File: src/rtl/complement_decode_4bits_pkg.sv
// Shared constants and types for the complement-to-sign-magnitude decoder.
package complement_decode_4bits_pkg;

   // Operand and result width.
   localparam int WIDTH = 4;

   // Index of the last magnitude bit processed in CONV.
   localparam logic [1:0] LAST_IDX = 2'd2;

   // Control FSM encodings.
   typedef enum logic [1:0] {
      IDLE = 2'd0,
      CONV = 2'd1,
      DONE = 2'd2
   } state_t;

   // Carry preloaded into the serial adder at start.
   // Two's complement adds one to the inverted magnitude; one's complement adds nothing.
   function automatic logic carry_in(input logic neg, input logic twos);
      carry_in = neg & twos;
   endfunction

endpackage

File: src/rtl/complement_decode_4bits_if.sv
// Request/result bundle for complement_decode_4bits.
// master drives the request, slave is the decoder.
interface complement_decode_4bits_if;
   import complement_decode_4bits_pkg::*;

   logic             start;
   logic [WIDTH-1:0] a;
   logic [WIDTH-1:0] sum;
   logic             busy;
   logic             finish;
   logic             ovf;

   modport master (
      output start,
      output a,
      input  sum,
      input  busy,
      input  finish,
      input  ovf
   );

   modport slave (
      input  start,
      input  a,
      output sum,
      output busy,
      output finish,
      output ovf
   );

endinterface

File: src/rtl/full_adder.sv
// One-bit full adder used as the serial add cell of the decoder.
module full_adder (
   input  logic a,
   input  logic b,
   input  logic ci,
   output logic sum,
   output logic co
);

   // Plain combinational sum and carry.
   always_comb begin
      sum = a ^ b ^ ci;
      co  = (a & b) | (a & ci) | (b & ci);
   end

endmodule

File: src/rtl/complement_decode_4bits.sv
// Serial complement-coded to sign-magnitude decoder.
// Converts one magnitude bit per cycle (bit 0..2) through a single full adder
// with a registered carry. Build option: define COMPLEMENT2_EN for a two's
// complement operand (carry-in 1, overflow reported); leave it undefined for
// one's complement (carry-in 0, overflow tied low).
module complement_decode_4bits
   import complement_decode_4bits_pkg::*;
(
   input  logic                           clk,
   input  logic                           rst,
   complement_decode_4bits_if.slave       bus
);

`ifdef COMPLEMENT2_EN
   localparam logic TWOS = 1'b1;
`else
   localparam logic TWOS = 1'b0;
`endif

   state_t           r_state;
   state_t           w_next_state;
   logic [WIDTH-1:0] r_a;
   logic [1:0]       r_idx;
   logic             r_c;
   logic [2:0]       r_mag;
   logic [WIDTH-1:0] r_sum;
   logic             r_ovf;

   logic             w_neg;
   logic             w_fa_a;
   logic             w_fa_sum;
   logic             w_fa_co;
   logic             w_last;

   assign w_neg  = r_a[WIDTH-1];
   assign w_last = (r_idx == LAST_IDX);

   // Negative operands add the carry to the inverted bit; positive ones pass
   // the bit straight through (carry is preloaded to zero for them).
   assign w_fa_a = w_neg ? ~r_a[r_idx] : r_a[r_idx];

   full_adder u_fa (
      .a   (w_fa_a),
      .b   (1'b0),
      .ci  (r_c),
      .sum (w_fa_sum),
      .co  (w_fa_co)
   );

   // State register; reset forces IDLE immediately.
   always_ff @(posedge clk or posedge rst) begin
      if (rst) begin
         r_state <= IDLE;
      end else begin
         r_state <= w_next_state;
      end
   end

   // Next state: start restarts from any state, CONV ends on the last bit,
   // IDLE and DONE hold.
   always_comb begin
      w_next_state = r_state;
      if (bus.start) begin
         w_next_state = CONV;
      end else begin
         case (r_state)
            CONV:    if (w_last) w_next_state = DONE;
            IDLE:    w_next_state = IDLE;
            DONE:    w_next_state = DONE;
            default: w_next_state = IDLE;
         endcase
      end
   end

   // Status outputs decoded from state.
   always_comb begin
      bus.busy   = 1'b0;
      bus.finish = 1'b0;
      case (r_state)
         CONV:    bus.busy   = 1'b1;
         DONE:    bus.finish = 1'b1;
         default: begin
            bus.busy   = 1'b0;
            bus.finish = 1'b0;
         end
      endcase
   end

   // Datapath: capture operand at start, then shift one magnitude bit per
   // CONV cycle; the last bit loads the result and overflow.
   always_ff @(posedge clk or posedge rst) begin
      if (rst) begin
         r_a   <= '0;
         r_idx <= 2'd0;
         r_c   <= 1'b0;
         r_mag <= 3'b000;
         r_sum <= '0;
         r_ovf <= 1'b0;
      end else if (bus.start) begin
         r_a   <= bus.a;
         r_idx <= 2'd0;
         r_c   <= carry_in(bus.a[WIDTH-1], TWOS);
         r_mag <= 3'b000;
         r_ovf <= 1'b0;
      end else if (r_state == CONV) begin
         r_mag[r_idx] <= w_fa_sum;
         r_c          <= w_fa_co;
         if (w_last) begin
            r_sum <= {r_a[WIDTH-1], w_fa_sum, r_mag[1:0]};
`ifdef COMPLEMENT2_EN
            r_ovf <= w_neg & w_fa_co;
`else
            r_ovf <= 1'b0;
`endif
         end else begin
            r_idx <= r_idx + 2'd1;
         end
      end
   end

   assign bus.sum = r_sum;
   assign bus.ovf = r_ovf;

endmodule

File: src/flat_wrapper.sv
// flat-port wrapper written by rule: the top's interface ports become plain ports
module complement_decode_4bits_flat import complement_decode_4bits_pkg::*;
  (clk, rst, bus_start, bus_a, bus_sum, bus_busy, bus_finish, bus_ovf);
  complement_decode_4bits_if bus_i ();
  input  logic clk;
  input  logic rst;
  input wire logic [$bits(bus_i.start)-1:0] bus_start;
  input wire logic [$bits(bus_i.a)-1:0] bus_a;
  output wire logic [$bits(bus_i.sum)-1:0] bus_sum;
  output wire logic [$bits(bus_i.busy)-1:0] bus_busy;
  output wire logic [$bits(bus_i.finish)-1:0] bus_finish;
  output wire logic [$bits(bus_i.ovf)-1:0] bus_ovf;
  assign bus_i.start = bus_start;
  assign bus_i.a = bus_a;
  assign bus_sum = bus_i.sum;
  assign bus_busy = bus_i.busy;
  assign bus_finish = bus_i.finish;
  assign bus_ovf = bus_i.ovf;
  complement_decode_4bits u_core (.clk(clk), .rst(rst), .bus(bus_i));
endmodule
File: config.mk
export PLATFORM = asap7
export DESIGN_NAME = complement_decode_4bits_flat
export DESIGN_NICKNAME = d
export VERILOG_FILES = /design/src/rtl/complement_decode_4bits_pkg.sv /design/src/rtl/complement_decode_4bits_if.sv /design/src/rtl/full_adder.sv /design/src/rtl/complement_decode_4bits.sv /design/src/flat_wrapper.sv
export SDC_FILE = /design/constraint.sdc
export NUM_CORES = 1
export LEC_CHECK = 0
export ABC_AREA = 1
export BUFFER_PORTS_ARGS = -buffer_cell BUFx2_ASAP7_75t_R
export CAP_MARGIN = 15
export CORE_AREA = 0.8 0.8 5.8 6
export CORNER = WC
export DETAILED_ROUTE_END_ITERATION = 10
export DIE_AREA = 0 0 6.6 6.8
export PLACE_DENSITY = 0.81
export SYNTH_ARGS = -nofsm -noshare
export SYNTH_HDL_FRONTEND = slang
export SYNTH_SLANG_ARGS = --single-unit
File: constraint.sdc
# times in ps, capacitances in fF
create_clock -name clk -period 330 [get_ports clk]
set_clock_uncertainty 10 [all_clocks]
set_input_delay 16.5 -clock clk [delete_from_list [all_inputs] [get_ports clk]]
set_output_delay 16.5 -clock clk [all_outputs]
set_load 2 [all_outputs]
Word-level counts from Yosys, hierarchy flattened. Index checks and enable logic that the tools add are counted.

Bits in registers: 17. Output and inout port bits: 7. Word-level logic and storage cells: 46.

Magnitude comparators: 2. $add $sub $neg: 1. Bitwise logic cells: 4. Mux-type cells: 21. Eq/ne operators: 5. Reduce and logical (&&, ||, !) cells: 6.

Operators with widths (number): $mux 1 (10); $mux 2 (5); $mux 3 (2); $eq 2x2->1 const B (2); $pmux 2 s2 (1); $reduce_and 2->1 (2); $reduce_bool 2->1 (2); $bwmux 3 (1); $lt 2x3->1 const B (1); $ne 3x2->1 const B (1); $reduce_and 3->1 (1); $add 2x1->2 const B (1); $bmux 1 s2 (1); $demux 1 s2 (1); $eq 2x1->1 const B (1); $ge 2x1->1 const B (1); $ne 2x2->1 const B (1); $not 1->1 (2); $and 1x1->1 (1); $logic_and 1x1->1 (1); $xor 1x1->1 (1).

Logic depth before layout (Yosys ltp). Gate-level depths: netlist of the first run.

Word-level depth: 8. Mapped depth: 7. Depth with buffers taken out: 7.

By module. Synthesis of the first run repeated with hierarchy kept, for this count alone.

Cells, all modules: 95. Area, all modules: 13.501 um^2.

Modules (own cells, without submodules): complement_decode_4bits (times used 1, cells an instance 92, area each 13.151 um^2); full_adder (times used 1, cells an instance 3, area each 0.350 um^2).

Worst setup path after synthesis of the first run. No wires, ideal clock.

Path type: reg-to-reg. From: register u_core.r_idx[0]. To: register u_core.r_sum[2] (netlist: u_core.bus.sum[2]). Arrival time: 302.2 ps. Period minus slack after synthesis: 349.4 ps. Stages on the path, launching flop included: 8. Buffers on the path: 0. Library setup time: 37.1 ps. Slack: -19.4 ps. Cell sequence: DFFASRHQNx1 -> INVx3 -> NOR2x1 -> OAI21x1 -> NAND3x1 -> AOI21x1 -> NOR2x1 -> AOI21x1.

Cells in the longest elaborated chain, start to end: 5. Elaborated cells between the ends (all ways): 7. Classes of those cells: eq/ne (1); mux (3); bitwise (2); reduce/logical (1).

Ends and longest elaborated chain: start, declared (RTL line complement_decode_4bits.sv:23) `logic [1:0] r_idx;`; start signal, assigned (RTL line complement_decode_4bits.sv:116) `r_idx <= r_idx + 2'd1;`; $bmux 1 s2 (RTL line complement_decode_4bits.sv:40) `assign w_fa_a = w_neg ? ~r_a[r_idx] : r_a[r_idx];`; $mux 1 (not written as such) (RTL line complement_decode_4bits.sv:40); $not 1->1 (RTL line complement_decode_4bits.sv:40); $mux 1 (RTL line complement_decode_4bits.sv:40); $xor 1x1->1 (RTL line full_adder.sv:12) `sum = a ^ b ^ ci;`; end signal, assigned (RTL line complement_decode_4bits.sv:109) `r_sum <= {r_a[WIDTH-1], w_fa_sum, r_mag[1:0]};`; end, declared (RTL line complement_decode_4bits.sv:26) `logic [WIDTH-1:0] r_sum;`.

Parallel ways exist; a longest one is shown, timed or not. The select of a mux whose other input is x is not followed. A chain may end at the register's enable or synchronous reset.

Worst setup path after layout of the first run.
From: register u_core.r_idx[0]. To: register u_core.r_mag[1].

Cells in the longest elaborated chain, start to end: 8. Elaborated cells between the ends (all ways): 13. Classes of those cells: order compare (2); mux (8); bitwise (2); reduce/logical (1).

Ends and longest elaborated chain: parallel branches: the longest is 5 deep, another holds $lt 2x3->1; $bwmux 3 * (RTL line complement_decode_4bits.sv:106) `r_mag[r_idx] <= w_fa_sum;`; $mux 3 * (RTL line complement_decode_4bits.sv:105) `end else if (r_state == CONV) begin`; $mux 3 * (RTL line complement_decode_4bits.sv:99) `end else if (bus.start) begin`; end signal, assigned by index (RTL line complement_decode_4bits.sv:106); end, declared (RTL line complement_decode_4bits.sv:25) `logic [2:0] r_mag;`.

Mark *: on every way between the ends. The select of a mux whose other input is x is not followed.

==> out/metrics.yaml, run 1 <==
synthArstFlopShare: 1.000
h-tree-depth: 1
hold_ws_ps: 10.26
slew_violations: 0
setup_viol_count_final: 5
syn_to_final_growth_pct: 37.07
swShare: 0.4106
pwr-share-clk: 0.123
rows: 19
max_freq_ghz: 2.773
crit_required_ps: 354
die_h_um: 6.800
critPathSlowestCell: "DFFASRHQNx1"
grt_pass1_vias: 869
final_antenna_net_count: 0
setup_ws_ps: -30.60
cts_buffers: 3
rsz0062_at_grt: "true"
cts.clk_slew.worst_paths_ps: 42
setup.worst_path.start_class: "flop"
drv_cap: 0
cts_buffer_depth: 2
gr-total-overflow: 0
ys_top_cells_by_count: "DFFASRHQNx1 (15), INVx1 (15), AO21x1 (10), NOR2x1 (10), AOI21x1 (7)"
synthCells: 86
fin_crit_sh: 1.093
via_per_inst: 5.000
wl_um: 215
cts_sinks: 15
n_antenna_cell: 0
hp-class: "in2async"
critPathArrivalTime_ps: 385
die_w_um: 6.600
ys.warnings.count: 1
power_density_nw_per_um2: 11430
globalplace.congestion: 0.4568
wire_per_inst_um: 1.250
cts_root_buffer: "BUFx2"
power.leakage_nw: 148.6
core-area_sq_um: 25.49
violations: "negative setup slack"
slowest_delay_ps: 127
seqCellArea_sq_um: 5.686
seq_area_frac_synth: 0.4803
nNetsFinal: 142
multi_input_area_sq_um: 5.263
portBuffers: 12
m3_usage: 0.1596
status: "complete, but fails checks"
drt-initial-drc-count: 3
cts_tree: "built"
initial_core_util: 0.4645
firstDrtPassIters: 4
m2_usage: 0.1329
grt.busiest_layer: "M3"
synth_area_leaders: "DFFASRHQNx1 (48%), AO21x1 (7.4%), NOR2x1 (7.4%)"
drc: 0
insertion_delay_ps: 64
yosys.area.top_type: "DFFASRHQNx1"
grt_first_pass_wirelength_um: 376
hpwl_um: 158.3
ys.flop_type: "DFFASRHQNx1"
n_fill_cell: 125
seqPwrFrac: 0.349
track_usage: 0.07131
p_sw_uw: 76.15
setup_tns_ps: -93.68
grt_max_degree: 16
critPathCaptureType: "flop"
hold_violations: 0
critPathTopFamily: "flip-flops"
place_inst: 156
vdd_drop_max_uv: 5460
combPwrFrac: 0.528
m4_usage: 0.02209
crit_path_start: "u_core.r_idx[0]"
synth_top_area_frac: 0.4803
cp_num_buf_inv: 1
drive_above_1_share: 0.3582
r2r-start: "u_core.r_idx[0]"
vias: 860
crit_type: "reg2reg"
path_cells: "INVx3 -> NOR2x1 -> OAI21x1 -> NAND3x1 -> AOI21x1 -> NOR2x1 -> AOI21x1"
total_power_uw: 185.5
fin_cells: 172
netlist_area_sq_um: 11.84
synth_cell_types: 21
fin_crit_ps: 360.6
dieArea_sq_um: 44.88
ios: 14
avgSynthCellArea_sq_um: 0.1377
max-slew-margin-rel: 0.3869
tightest_slew_ps: 196.2
critPathMaxFanout: 4
p_int_uw: 109.2
synth.ff_latch_count: 15
-- worst min-delay path, delay by kind of cell --
| kind | cells | cell delay [ps] |
|---|---|---|
| buffers and inverters | 3 | 127 |
-- per-stage QoR --
step	worst slack [ps]	instance area [sq um]	utilization
final	-30.60	16.23	0.6367
after global routing	-43.56	16.23	0.6367
after CTS	-28.72	16.07	0.6304
after detailed placement	-23.26	14.87	0.5835
after global placement	-13.58	14.87	0.5835
after floorplan	-19.35	12.45	-
-- cell type report --
type / count / share of cell area
Sequential cell: 15 / 0.3504
Multi-Input combinational cell: 50 / 0.3243
Timing Repair Buffer: 32 / 0.1456
Tap cell: 38 / 0.06828
Inverter: 17 / 0.05031
Tie cell: 16 / 0.04313
Clock buffer: 4 / 0.01797
-- cell families after synthesis --
logic type	after synthesis	synth area share
AO/OA/AOI/OAI	23	0.2007
buffers and inverters	20	0.08621
flip-flops	15	0.4803
other	2	0.007389
AND/OR/NAND/NOR	26	0.2254
-- cell usage in the layout (no fill, tap or decap) --
cell | synthesis | final
AND2x4 | 2 | 3
AND3x1 | 3 | 2
AND3x2 | 0 | 1
AO21x1 | 10 | 10
AO22x1 | 1 | 1
AOI21x1 | 7 | 7
BUFx2 | 2 | 34
BUFx3 | 1 | 2
DFFASRHQNx1 | 15 | 15
INVx1 | 15 | 13
INVx2 | 1 | 3
INVx3 | 1 | 1
NAND2x1 | 5 | 4
NAND2x2 | 1 | 2
NAND3x1 | 2 | 2
NOR2x1 | 10 | 10
NOR3x1 | 1 | 1
OA21x2 | 2 | 2
OAI21x1 | 3 | 3
OR3x1 | 2 | 2
TIEHIx1 | 1 | 15
TIELOx1 | 1 | 1
-- per-layer routing --
metal	vias to the layer above	wire, um
M7	-	0
M6	0	0
M5	0	7
M4	10	13
M3	36	121
M2	466	73
M1	348	-
-- state kept, by name, summed over array words and instances (netlist names) --
| register | flops |
|---|---|
| u_core.r_mag | 2 |
| u_core.r_c | 1 |
| u_core.r_a | 4 |
| u_core.r_idx | 2 |
| u_core.bus.sum | 4 |
| u_core.r_state | 2 |
-- final timing paths --
kind / to / slack (ps) / depth (start not counted)
setup / recovery: u_core.r_mag[1] / -31 / 7
hold / removal: u_core.r_c / 10 / 3
setup reg to reg: u_core.r_mag[1] / -31 / 7
hold reg to reg: u_core.bus.sum[1] / 94 / 2
max in group asynchronous: u_core.bus.sum[1] / 256 / 3
min in group clk: u_core.r_state[1] / 15 / 4
-- what timing repair did --
action / CTS / global route
cloned: 1 / 0
setup buffers: 1 / 1
endpoints found under the hold margin: 22 / 0
hold buffers: 10 / 0
endpoints found under the setup margin: 5 / 11
pin swaps: 0 / 7
gates resized for setup: 1 / 4
-- power groups by stage --
stage | Clock (mW) | Combinational (mW) | Sequential, mW
finish | 0.0227 | 0.0980 | 0.0648
global route | 0.0251 | 0.104 | 0.0658
CTS | 0.0231 | 0.0948 | 0.0647
detailed placement | 0 | 0.0912 | 0.0658
global placement | 0 | 0.0895 | 0.0651
floorplan | 0 | 0.0687 | 0.0650
No activity file was read; power rests on OpenSTA's default activity.
==> run 2, diff against run 1 <==
--- a/config.mk
+++ b/config.mk
@@ -6,13 +6,13 @@
 export NUM_CORES = 1
 export LEC_CHECK = 0
 export ABC_AREA = 1
-export BUFFER_PORTS_ARGS = -buffer_cell BUFx2_ASAP7_75t_R
 export CAP_MARGIN = 15
-export CORE_AREA = 0.8 0.8 5.8 6
+export CORE_AREA = 0.8 0.8 5.6 5.8
 export CORNER = WC
 export DETAILED_ROUTE_END_ITERATION = 10
-export DIE_AREA = 0 0 6.6 6.8
-export PLACE_DENSITY = 0.81
+export DIE_AREA = 0 0 6.4 6.6
+export DONT_BUFFER_PORTS = 1
+export PLACE_DENSITY = 0.8
 export SYNTH_ARGS = -nofsm -noshare
 export SYNTH_HDL_FRONTEND = slang
 export SYNTH_SLANG_ARGS = --single-unit
==> run 2 against run 1 <==
Against the previous run:
- the run still ends with negative setup slack unresolved
- cell count fell by 5.2%
- final area is 4.0% lower
- clock power about the same
- critical path depth unchanged
- via count down 4.1%
- sequential share of layout area is 1.4 points higher
- sequential power is essentially flat
- routed wire length is 6.0% lower
- total power shrank 4.5%
- die area is 5.9% lower
- critical endpoint unchanged
- largest cell class unchanged
- largest power group unchanged
==> out/metrics.yaml, run 2 (same netlist as run 1, synthesis figures left out) <==
mostFrequentLayoutCell: "BUFx2"  # unchanged
power_density_nw_per_um2: 11370  # was 11,430 nW/um^2
pwr-share-clk: 0.128  # was 0.123
hold_ws_ps: 7.085  # was 10.26 ps
hold_violations: 0  # unchanged
h-tree-depth: 1  # unchanged
hp-class: "in2async"  # unchanged
crit_required_ps: 356  # was 354 ps
initial_core_util: 0.5126  # was 0.4645
cts.clk_slew.worst_paths_ps: 42  # about the same
n_antenna_cell: 0  # unchanged
combPwrFrac: 0.507  # was 0.528
track_usage: 0.06501  # was 0.07131
wl_um: 202  # was 215 um
vdd_drop_max_uv: 5461  # was 5460 uV
syn_to_final_growth_pct: 31.65  # was 37.07%
max_freq_ghz: 2.827  # was 2.773 GHz
swShare: 0.4145  # was 0.4106
vias: 825  # was 860
p_sw_uw: 73.42  # was 76.15 uW
r2r-start: "u_core.r_idx[0]"  # unchanged
place_inst: 140  # was 156
fin_cells: 163  # was 172
cts_buffers: 3  # unchanged
cts_buffer_depth: 2  # unchanged
rrSetupSlack_ps: -24  # was -31 ps
insertion_delay_ps: 63  # was 64 ps
r2r-end: "u_core.r_mag[1]"  # unchanged
power.leakage_nw: 138.5  # was 148.6 nW
grt_max_degree: 16  # unchanged
globalplace.congestion: 0.4670  # was 0.4568
portBuffers: 0  # was 12
critPathSlowestCell: "DFFASRHQNx1"  # unchanged
setup.worst_path.start_class: "flop"  # unchanged
path_cells: "INVx3 -> NOR2x1 -> OAI21x1 -> NAND3x1 -> AOI21x1 -> NOR2x1 -> AOI21x1"  # unchanged
violations: "negative setup slack"  # unchanged
final_cell_mix: "BUFx2 (27), DFFASRHQNx1 (15), TIEHIx1 (15), INVx1 (14)"  # was BUFx2 (34), DFFASRHQNx1 (15), TIEHIx1 (15), INVx1 (13)
seqPwrFrac: 0.364  # was 0.349
max-slew-margin-rel: 0.6752  # was 0.3869
firstDrtPassIters: 4  # unchanged
fin_crit_sh: 1.072  # was 1.093
cts_sinks: 15  # unchanged
status: "complete, but fails checks"  # unchanged
setup_ws_ps: -23.77  # was -30.60 ps
grt_first_pass_wirelength_um: 349  # was 376 um
dpl_cell_area_sq_um: 13.79  # was 14.87 sq um
hpwl_um: 139.5  # was 158.3 um
fin_util: 0.6749  # was 0.6367
cts_root_buffer: "BUFx2"  # unchanged
n_fill_cell: 124  # was 125
critPathCaptureType: "flop"  # unchanged
die_w_um: 6.400  # was 6.600 um
fin_area_sq_um: 15.59  # was 16.23 sq um
drive_above_1_share: 0.3150  # was 0.3582
cts_tree: "built"  # unchanged
gr-total-overflow: 0  # unchanged
dp_slack_ps: -22.15  # was -23.26 ps
final_antenna_net_count: 0  # unchanged
multi_input_area_sq_um: 5.205  # was 5.263 sq um
wire_per_inst_um: 1.239  # was 1.250 um
slowest_delay_ps: 127  # about the same
p_int_uw: 103.6  # was 109.2 uW
rr_worst_depth: 7  # unchanged
crit_type: "reg2reg"  # unchanged
core-area_sq_um: 23.09  # was 25.49 sq um
dieArea_sq_um: 42.24  # was 44.88 sq um
rows: 18  # was 19
via_per_inst: 5.061  # was 5.000
rsz0062_at_grt: "true"  # unchanged
die_h_um: 6.600  # was 6.800 um
drc: 0  # unchanged
setup_viol_count_final: 5  # unchanged
seqCellArea_sq_um: 5.686  # unchanged
drv_cap: 0  # unchanged
tightest_slew_ps: 103.9  # was 196.2 ps
drt-initial-drc-count: 8  # was 3
slew_violations: 0  # unchanged
grt_pass1_vias: 857  # was 869
fin_crit_ps: 353.8  # was 360.6 ps
critPathArrivalTime_ps: 380  # was 385 ps
ios: 14  # unchanged
critPathMaxFanout: 4  # unchanged
nNetsFinal: 135  # was 142
[run 2: critical path: cells and delay by family, from the launching register on]
kind	cells	cell delay [ps]
AOI/OAI and AO/OA	3	79
DFF	1	127
buffers and inverters	1	32
and+or+nand+nor	3	78
[run 2: worst max path at each step]
stage / start / endpoint / slack, ps / cells after the start
after floorplan: u_core.r_idx[0] / u_core.bus.sum[2] / -19 / 7
after global placement: u_core.r_idx[0] / u_core.r_mag[0] / -16 / 7
after detailed placement: u_core.r_idx[0] / u_core.r_mag[1] / -22 / 7
after CTS: u_core.r_idx[0] / u_core.r_mag[1] / -25 / 7
after global routing: u_core.r_idx[0] / u_core.r_mag[1] / -38 / 7
final: u_core.r_idx[0] / u_core.r_mag[1] / -24 / 7
[run 2: metrics by stage]
step | setup TNS, ps | power, mW
5_1_grt | -149.4 | 0.1854
3_3_place_gp | -45.35 | 0.1465
6_report | -72.94 | 0.1771
3_5_place_dp | -72.32 | 0.1482
2_1_floorplan | -58.06 | 0.1336
4_1_cts | -75.24 | 0.1760
[run 2: power groups by stage]
stage,clock network [mW],logic [mW],registers [mW]
after floorplan,0,0.0687,0.0650
after global placement,0,0.0812,0.0654
after detailed placement,0,0.0825,0.0657
after CTS,0.0230,0.0884,0.0645
after global routing,0.0248,0.0950,0.0656
final,0.0227,0.0899,0.0645
[run 2: final cells by class]
class,instances,share of cell area
tap,36,0.06735
timing repair buffer,25,0.1188
tie,16,0.04490
clock buffer,4,0.01871
sequential,15,0.3648
multi-input combinational,50,0.3340
inverter,17,0.05145
[run 2: what timing repair did]
item	in CTS	in global routing
gates cloned	1	0
pin swaps	4	4
gates resized for setup	1	2
setup buffers	1	0
endpoints found under the hold margin	26	0
hold buffers	17	0
endpoints found under the setup margin	6	9
[run 2: layer usage]
metal,vias to the layer above,wire length [um],part of all wire,GRT usage
M1,334,-,-,-
M2,454,71,0.35,0.1250
M3,31,111,0.55,0.1466
M4,6,15,0.074,0.02372
M5,0,3,0.015,0.02011
M6,0,0,0,0
M7,-,0,0,0
==> run 3, diff against run 2 <==
--- a/config.mk
+++ b/config.mk
@@ -7,12 +7,14 @@
 export LEC_CHECK = 0
 export ABC_AREA = 1
 export CAP_MARGIN = 15
-export CORE_AREA = 0.8 0.8 5.6 5.8
+export CELL_PAD_IN_SITES_DETAIL_PLACEMENT = 1
+export CELL_PAD_IN_SITES_GLOBAL_PLACEMENT = 2
+export CORE_AREA = 0.8 0.8 6.7 6.9
 export CORNER = WC
 export DETAILED_ROUTE_END_ITERATION = 10
-export DIE_AREA = 0 0 6.4 6.6
+export DIE_AREA = 0 0 7.5 7.7
 export DONT_BUFFER_PORTS = 1
-export PLACE_DENSITY = 0.8
+export PLACE_DENSITY = 0.79
 export SYNTH_ARGS = -nofsm -noshare
 export SYNTH_HDL_FRONTEND = slang
 export SYNTH_SLANG_ARGS = --single-unit
==> run 3 against run 2 <==
Against the previous run:
- the run still ends with negative setup slack unresolved
- global-route usage down 0.99 points
- non-clock buffer count increased by 3
- highest routed layer unchanged
- largest power group unchanged
- critical path depth unchanged
- routed wire length up 11%
- via count is 1.9% higher
- critical endpoint unchanged
- sequential power about the same
- total power rose by 2.6%
- flip-flop and latch count is the same
- maximum frequency is 0.58% lower
- worst hold slack gained 1.1 ps
- register-to-register slack got worse by 2 ps
- final area increased by 4.4%
==> out/metrics.yaml, run 3 (same netlist as run 1, synthesis figures left out) <==
cts_buffers: 3  # unchanged
globalplace.congestion: 0.4549  # was 0.4670
m3_length_um: 118  # was 111 um
grt_max_degree: 16  # unchanged
fin_crit_sh: 1.078  # was 1.072
drive_above_1_share: 0.3385  # was 0.3150
rows: 22  # was 18
n_antenna_cell: 0  # unchanged
final_cell_mix: "BUFx2 (30), DFFASRHQNx1 (15), TIEHIx1 (15), INVx1 (13)"  # was BUFx2 (27), DFFASRHQNx1 (15), TIEHIx1 (15), INVx1 (14)
fin_util: 0.4654  # was 0.6749
hpwl_um: 158.7  # was 139.5 um
cts_root_buffer: "BUFx2"  # unchanged
drt-initial-drc-count: 4  # was 8
ios: 14  # unchanged
drc: 0  # unchanged
crit_path_start: "u_core.r_idx[0]"  # unchanged
critPathCaptureType: "flop"  # unchanged
setup_ws_ps: -25.84  # was -23.77 ps
cts_tree: "built"  # unchanged
setup_viol_count_final: 7  # was 5
hold_violations: 0  # unchanged
wire_per_inst_um: 1.293  # was 1.239 um
final_antenna_net_count: 0  # unchanged
m2_length_um: 85  # was 71 um
setup.worst_path.start_class: "flop"  # unchanged
drv_cap: 0  # unchanged
crit_required_ps: 357  # was 356 ps
insertion_delay_ps: 64  # was 63 ps
cp-endpoint: "u_core.r_mag[1]"  # unchanged
core-area_sq_um: 34.96  # was 23.09 sq um
status: "complete, but fails checks"  # unchanged
critPathMaxFanout: 4  # unchanged
rsz0062_at_grt: "true"  # unchanged
cts.clk_slew.worst_paths_ps: 43  # was 42 ps
dieArea_sq_um: 57.75  # was 42.24 sq um
critPathTopFamily: "flip-flops"  # unchanged
power_density_nw_per_um2: 11170  # was 11,370 nW/um^2
cts_sinks: 15  # unchanged
m4_usage: 0.01864  # was 0.02372
path_cells: "INVx3 -> NOR2x1 -> OAI21x1 -> NAND3x1 -> AOI21x1 -> NOR2x1 -> AOI21x1"  # unchanged
grt.busiest_layer: "M3"  # unchanged
wl_um: 225  # was 202 um
m3_usage: 0.1215  # was 0.1466
vdd_drop_max_uv: 5273  # was 5461 uV
hp-class: "in2async"  # unchanged
rr_worst_depth: 7  # unchanged
fin_crit_ps: 355.8  # was 353.8 ps
track_usage: 0.05512  # was 0.06501
h-tree-depth: 1  # unchanged
max_freq_ghz: 2.810  # was 2.827 GHz
critPathSlowestCell: "DFFASRHQNx1"  # unchanged
slew_violations: 0  # unchanged
die_w_um: 7.500  # was 6.400 um
rrSetupSlack_ps: -26  # was -24 ps
via_per_inst: 4.833  # was 5.061
grt_pass1_vias: 914  # was 857
m2_usage: 0.1028  # was 0.1250
n_fill_cell: 259  # was 124
fin_area_sq_um: 16.27  # was 15.59 sq um
crit_type: "reg2reg"  # unchanged
dpl_cell_area_sq_um: 14.24  # was 13.79 sq um
nNetsFinal: 138  # was 135
critPathArrivalTime_ps: 383  # was 380 ps
portBuffers: 0  # unchanged
gr-total-overflow: 0  # unchanged
r2r-end: "u_core.r_mag[1]"  # unchanged
max-slew-margin-rel: 0.6830  # was 0.6752
r2r-start: "u_core.r_idx[0]"  # unchanged
firstDrtPassIters: 3  # was 4
tightest_slew_ps: 101.4  # was 103.9 ps
critical_path_depth: 7  # unchanged
slowest_delay_ps: 127  # about the same
die_h_um: 7.700  # was 6.600 um
violations: "negative setup slack"  # unchanged
vias: 841  # was 825
cts_buffer_depth: 2  # unchanged
grt_first_pass_wirelength_um: 388  # was 349 um
mostFrequentLayoutCell: "BUFx2"  # unchanged
power.leakage_nw: 147.1  # was 138.5 nW
initial_core_util: 0.3386  # was 0.5126
syn_to_final_growth_pct: 37.44  # was 31.65%
wl_m4_um: 11  # was 15 um
cp_num_buf_inv: 1  # unchanged
## run 3: cell types whose count changed in the layout (fill, tap and decap cells not counted), sizes merged
cell  delta
BUF      +3
## run 3: worst min path at each step
stage / end / slack [ps] / from / cells after the start
floorplan: u_core.r_a[0] / 16 / bus_a[0] / 1
global placement: u_core.r_c / 4 / bus_start / 1
detailed placement: u_core.r_c / 4 / bus_start / 1
CTS: u_core.bus.sum[2] / 9 / rst / 4
global route: u_core.bus.sum[2] / 8 / rst / 4
finish: u_core.r_mag[1] / 8 / rst / 4
## run 3: worst register-to-register path, delay by kind of cell (launching register included)
family / cells / stage delay (ps)
AOI/OAI and AO/OA: 3 / 80
buffers and inverters: 1 / 32
DFF: 1 / 127
and+or+nand+nor: 3 / 80
## run 3: cell type report
class / count / area (sq um) / area share
Inverter: 17 / 0.8165 / 0.05018
Timing Repair Buffer: 28 / 2.129 / 0.1308
Tap cell: 44 / 1.283 / 0.07885
Clock buffer: 4 / 0.2916 / 0.01792
Tie cell: 16 / 0.6998 / 0.04301
Multi-Input combinational cell: 50 / 5.365 / 0.3297
Sequential cell: 15 / 5.686 / 0.3495
## run 3: metrics by stage
stage / hold WS (ps) / worst slack (ps) / cells / power (mW) / TNS (ps)
5_1_grt: 8.120 / -44.01 / 174 / 0.1915 / -237.4
3_5_place_dp: 4.393 / -26.78 / 150 / 0.1503 / -86.78
2_1_floorplan: 16.37 / -19.35 / 100 / 0.1336 / -58.06
6_report: 8.192 / -25.84 / 174 / 0.1818 / -126.6
4_1_cts: 8.696 / -31.86 / 174 / 0.1798 / -128.8
3_3_place_gp: 4.037 / -17.32 / 150 / 0.1486 / -48.82
## run 3: repair_timing
action	CTS	global route
setup buffers	2	0
endpoints found under the setup margin	5	11
hold buffers	17	0
pin swaps	3	3
hold endpoints to repair	26	0
gates resized for setup	1	5
cloned	1	0
## run 3: metal layers
metal / share of wire / vias to the layer above
M7: 0 / -
M6: 0 / 0
M5: 0.040 / 0
M4: 0.049 / 11
M3: 0.52 / 28
M2: 0.38 / 462
M1: - / 340
## run 3: report_power, final
group	leakage [nW]	internal, mW	switching (mW)
clock network	3.77	0.00958	0.0138
registers	34.2	0.0553	0.00907
logic	109	0.0407	0.0532
total	147	0.106	0.0760
